===== src/rtl/cpu_pkg.sv =====
// Shared CPU constants: instruction width, default address width / reset PC,
// and the fetch FSM state encoding.
package cpu_pkg;

   localparam int INSTR_W      = 16;
   localparam int ADDR_W_DEF   = 8;
   localparam int RESET_PC_DEF = 0;
   localparam int LAT_CNT_W    = 4;

   localparam logic [1:0] ST_IDLE  = 2'd0;
   localparam logic [1:0] ST_FETCH = 2'd1;
   localparam logic [1:0] ST_WAIT  = 2'd2;
   localparam logic [1:0] ST_EXEC  = 2'd3;

endpackage


===== src/rtl/fetch_unit_pc_counter.sv =====
// Program counter register: load beats increment beats hold; wraps modulo 2^ADDR_W.
module pc_counter
   import cpu_pkg::*;
#(
   parameter int ADDR_W   = ADDR_W_DEF,
   parameter int RESET_PC = RESET_PC_DEF
) (
   input  logic                clk,
   input  logic                rst,
   input  logic                load,
   input  logic                inc,
   input  logic [ADDR_W-1:0]   load_val,
   output logic [ADDR_W-1:0]   pc,
   output logic [INSTR_W-1:0]  pc_out
);

   always_ff @(posedge clk or negedge rst) begin
      if (!rst) begin
         pc <= ADDR_W'(RESET_PC);
      end else if (load) begin
         pc <= load_val;
      end else if (inc) begin
         pc <= pc + ADDR_W'(1);
      end
   end

   assign pc_out = INSTR_W'(pc);

endmodule


===== src/rtl/fetch_unit.sv =====
// Instruction fetch stage: owns PC and instruction register, shares the RAM
// address port with control-unit data accesses.
module fetch_unit
   import cpu_pkg::*;
#(
   parameter int ADDR_W   = ADDR_W_DEF,
   parameter int RAM_LAT  = 1,
   parameter int RESET_PC = RESET_PC_DEF
) (
   input  logic                clk,
   input  logic                rst,
   output logic [ADDR_W-1:0]   ram_addr,
   output logic                ram_rd,
   input  logic [INSTR_W-1:0]  ram_rdata,
   input  logic                data_sel,
   input  logic [ADDR_W-1:0]   data_addr,
   input  logic [INSTR_W-1:0]  bus_in,
   input  logic                pc_load,
   output logic [INSTR_W-1:0]  pc_out,
   output logic [INSTR_W-1:0]  instr,
   output logic                instr_valid,
   input  logic                instr_done
);

   logic [1:0]           state;
   logic [LAT_CNT_W-1:0] wait_cnt;
   logic [ADDR_W-1:0]    pc;
   logic                 pc_load_en;
   logic                 pc_inc;
   logic                 capture;
   logic                 unused_bus;

   assign unused_bus = ^bus_in;

   assign capture    = (state == ST_WAIT) && (wait_cnt == '0);
   assign pc_load_en = (state == ST_EXEC) && pc_load;
   assign pc_inc     = capture;

   assign ram_addr = data_sel ? data_addr : pc;
   // The RAM latches its address on ram_rd, so only FETCH needs the port free.
   assign ram_rd   = rst && (state == ST_FETCH) && !data_sel;

   pc_counter #(
      .ADDR_W   (ADDR_W),
      .RESET_PC (RESET_PC)
   ) u_pc (
      .clk      (clk),
      .rst      (rst),
      .load     (pc_load_en),
      .inc      (pc_inc),
      .load_val (bus_in[ADDR_W-1:0]),
      .pc       (pc),
      .pc_out   (pc_out)
   );

   always_ff @(posedge clk or negedge rst) begin
      if (!rst) begin
         state       <= ST_IDLE;
         wait_cnt    <= '0;
         instr       <= '0;
         instr_valid <= 1'b0;
      end else begin
         case (state)
            ST_IDLE: state <= ST_FETCH;
            ST_FETCH: begin
               if (!data_sel) begin
                  wait_cnt <= LAT_CNT_W'(RAM_LAT - 1);
                  state    <= ST_WAIT;
               end
            end
            ST_WAIT: begin
               if (wait_cnt != '0) begin
                  wait_cnt <= wait_cnt - LAT_CNT_W'(1);
               end else begin
                  instr       <= ram_rdata;
                  instr_valid <= 1'b1;
                  state       <= ST_EXEC;
               end
            end
            ST_EXEC: begin
               if (instr_done) begin
                  instr_valid <= 1'b0;
                  state       <= ST_FETCH;
               end
            end
            default: state <= ST_IDLE;
         endcase
      end
   end

endmodule

===== config.mk =====
export PLATFORM = asap7
export DESIGN_NAME = fetch_unit
export DESIGN_NICKNAME = d
export VERILOG_FILES = /design/src/rtl/cpu_pkg.sv /design/src/rtl/fetch_unit_pc_counter.sv /design/src/rtl/fetch_unit.sv
export SDC_FILE = /design/constraint.sdc
export NUM_CORES = 1
export LEC_CHECK = 0
export ABC_CLOCK_PERIOD_IN_PS = 270
export BUFFER_PORTS_ARGS = -buffer_cell BUFx2_ASAP7_75t_R
export CORE_AREA = 1 1 6.6 12.3
export CORNER = TC
export CTS_BUF_LIST = BUFx4_ASAP7_75t_R BUFx8_ASAP7_75t_R
export DETAILED_ROUTE_END_ITERATION = 8
export DIE_AREA = 0 0 7.6 13.3
export PLACE_DENSITY = 0.68
export SETUP_SLACK_MARGIN = 40.0
export SYNTH_ARGS = -nofsm -noshare
export SYNTH_HDL_FRONTEND = slang
export SYNTH_SLANG_ARGS = --single-unit

===== constraint.sdc =====
# times in ps, capacitances in fF
create_clock -name clk -period 270 [get_ports clk]
set_clock_uncertainty 10 [all_clocks]
set_input_delay 54 -clock clk [delete_from_list [all_inputs] [get_ports clk]]
set_output_delay 54 -clock clk [all_outputs]
set_load 0.5 [all_outputs]

==> summary.txt <==
Power and ir drop
  – Total power: slightly below 0.0008 W
  – NetSw: between 0.0002 and 0.0003 W
  – Pwr dens: between 20000 and 25000 nW/um^2
  – Flop pwr share: 29.8%
  – Clk network pwr share: approximately a tenth
  – Leakage: roughly 32 nW
  – Worst vdd ir: between 8000 and 9000 uV
  – P_int: about 0.00052 W
  – Comb power frac: between 50 and 60%
  – Sw Share: 32.7%

Worst setup path
  – Worst-path maximum fanout: 2
  – Worst EP arrival: approximately 200 ps
  – Worst path bufs/invs: 2
  – Endpoint type of the worst setup path: primary output
  – CP cell instances: INVx1, AND3x1, AND2x2, BUFx3
  – Max stage delay on crit path: 62 ps
  – Worst path top cell family by delay: flip-flops
  – Startpoint Class: flop
  – CP required: 206 ps
  – Crit Path Category: flop to primary output
  – Slowest library cell on the worst path: DFFASRHQNx1

Layout
  – Layout fillers: approximately 350
  – Multi-input gate area: roughly 10 um^2
  – Share of cells above drive strength 1: between 50% and 60%
  – Seq. cell area: about 12 um^2
  – Area growth, synth to finish: 60.7%
  – Final net count: between 300 and 400
  – Diode count: 0

Global routing
  – GRT Util Overall: roughly 6.8%
  – Vias in the first global route: between 1500 and 2000
  – Largest net degree at the start of global routing: 32
  – Global-route wire length before repair: between 800 and 900 um
  – Grt ovf: 0

Floorplanning
  – Die area: between 100 and 150 um^2
  – Number of I/O pins: 87
  – Core Area: approximately 62 um^2
  – Die X: roughly 7.6 um
  – Initial core utilization: around two fifths
  – Vert. Die Dim: 13.3 um
  – Number of placement rows: 41

STA
  – Unrepaired setup endpoints after global routing: yes
  – Max Clk Rate: around 3800 MHz
  – Tmin final: between 200 and 300 ps
  – Slew margin rel.: 70.9%
  – Hold Vio Cnt, Final: 0
  – Period utilization: a little over nine tenths
  – Final Slew Violations: 0
  – Slew @ Worst Pin: about 93 ps
  – Endpoints failing setup: 0
  – Worst setup margin: 7.42 ps

Clock tree
  – Hold Buf Count CTS: 0
  – Root buf cell: BUFx4
  – Max clock buf depth: 2
  – TritonCTS clock tree: done
  – Number of H-tree levels: 2
  – Clock net sink count: 31
  – Later-pin clock latency in the skew report: approximately 53 ps
  – Reg clk slew, reported paths: around 19 ps
  – CTS Buf Count: 5

Yosys
  – Post-synthesis sequential area ratio: approximately 50%
  – Ys flop type: DFFASRHQNx1
  – Netlist cell types: 23
  – Synth top area share: 49.1%
  – Post-synthesis register bit count: 31
  – Syn avg cell area: ~0.13 um^2
  – Synth area leaders: DFFASRHQNx1 (49%), AO21x1 (15%), AND2x2 (11%)
  – Most frequent cells after synthesis: AO21x1 (41), INVx1 (38), DFFASRHQNx1 (31)
  – Post-synth top area cell: DFFASRHQNx1
  – Mapped cell area: ~24 um^2
  – Asr flop ratio synth: 100%
  – Mapped Cells: 186
  – YS warnings: 1
  – Most common cell in the synthesized netlist: AO21x1

Placement
  – Routability cong.: between 0.4 and 0.5
  – Post-placement setup slack: between 10 and 15 ps
  – Port bufs: 70
  – Post-DP HPWL: 426 um

Drt
  – WL/cell: approximately 1.4 um
  – DRT antenna net count: 0
  – Post-Route WL: about 560 um
  – Detailed Routing Iterations Pass 1: 3
  – Vias per cell: 5.04
  – Iteration-0 DRC Markers: 38
  – Post-route DRC violation count: 0
  – Vias: between 2000 and 2500

Flow run
  – Number of max-cap violations: 0

Min path
  – Min-delay worst type: primary input to flop

Outcome
  – Status: finished, final reports clean
## metrics by stage
step | area (um^2) | hold WS, ps | util (%) | TNS (ps) | cells
after global placement | 33.4 | 59.8 | 54.2 | 0 | 375
after global routing | 38.5 | 12.9 | 62.5 | -0.420 | 408
after floorplan | 25.8 | 22.8 | - | 0 | 223
after detailed placement | 33.4 | 59.6 | 54.2 | 0 | 375
after CTS | 36.8 | 12.8 | 59.7 | 0 | 396
final | 38.5 | 13.8 | 62.5 | 0 | 408
## area by class of cell
type | count | area share (%)
well taps | 82 | 6.22
repair buffers | 109 | 25.1
inverters | 39 | 4.89
clock buffers | 6 | 1.59
flip-flops and latches | 31 | 30.6
tie cells | 39 | 4.44
multi-input cells | 102 | 27.3
## cells in the final DEF, fill, tap and decap left out
master       count
NAND2x1          2
INVx2            7
BUFx6f          10
TIEHIx1         31
AO32x1           4
AO221x1          1
AND2x2          19
OA211x2          1
TIELOx1          8
INVx4            1
BUFx2           57
AO21x1          41
AO222x2          1
AND2x4          11
AOI221x1         1
OR2x2            4
AND3x4           2
XNOR2x2          1
AND4x1           3
OR4x1            1
BUFx3           40
NOR2x2           2
NOR2x1           2
INVx3            1
AND3x1           2
BUFx12f          2
DFFASRHQNx1     31
INVx1           30
BUFx4            6
AOI21x1          1
OR3x1            3
## cells by family (layout without fill, tap and decap cells)
group	after synthesis	in the layout	synth area share, %
and+or+nand+nor	51	51	18.9
buffers and inverters	51	154	10.8
AOI/OAI and AO/OA	50	50	20.1
DFF	31	31	49.1
other	2	39	0.365
xor gates and xnor gates	1	1	0.670
## final timing paths
path                                 start          to  slack, ps  depth (start not counted)
worst max-delay path              state[0]      ram_rd          7                          4
worst min-delay path             bus_in[1]  u_pc.pc[1]         14                          3
worst max register to register  u_pc.pc[2]  u_pc.pc[7]         11                          5
worst min register to register   instr[15]   instr[15]         59                          2
max in group asynchronous              rst    instr[9]        207                          2
min in group asynchronous              rst    instr[2]         16                          2
## tightest hold or removal path: cells and delay by family
kind	cells	cell delay, ps
buf+inv	2	23
compound gates	1	15
## registers in the layout (all words and copies together), names as in the netlist
| signal | cells |
|---|---|
| instr | 16 |
| instr_valid | 1 |
| u_pc.pc | 8 |
| state | 2 |
| wait_cnt | 4 |
## repair_timing
action | CTS | global route
pin swaps | 12 | 8
setup endpoints to repair | 39 | 39
cloned | 2 | 0
resized for setup | 39 | 18
setup buffers | 13 | 12
## per-layer routing
layer | vias up | track usage [%] | routed length (um)
M2 | 1075 | 11.3 | 169
M1 | 826 | - | -
M7 | - | 0 | 0
M5 | 0 | 5.05 | 54
M6 | 0 | 0 | 0
M3 | 109 | 14.1 | 284
M4 | 46 | 2.77 | 49
## power groups by stage
stage	clock, W	combinational (W)	sequential, W
after floorplan	0	0.000217	0.000241
after global placement	0	0.000331	0.000238
after detailed placement	0	0.000332	0.000238
after CTS	0.0000831	0.000417	0.000231
after global routing	0.0000872	0.000488	0.000234
final	0.0000810	0.000465	0.000231
Power figures use the tool's default switching activity.
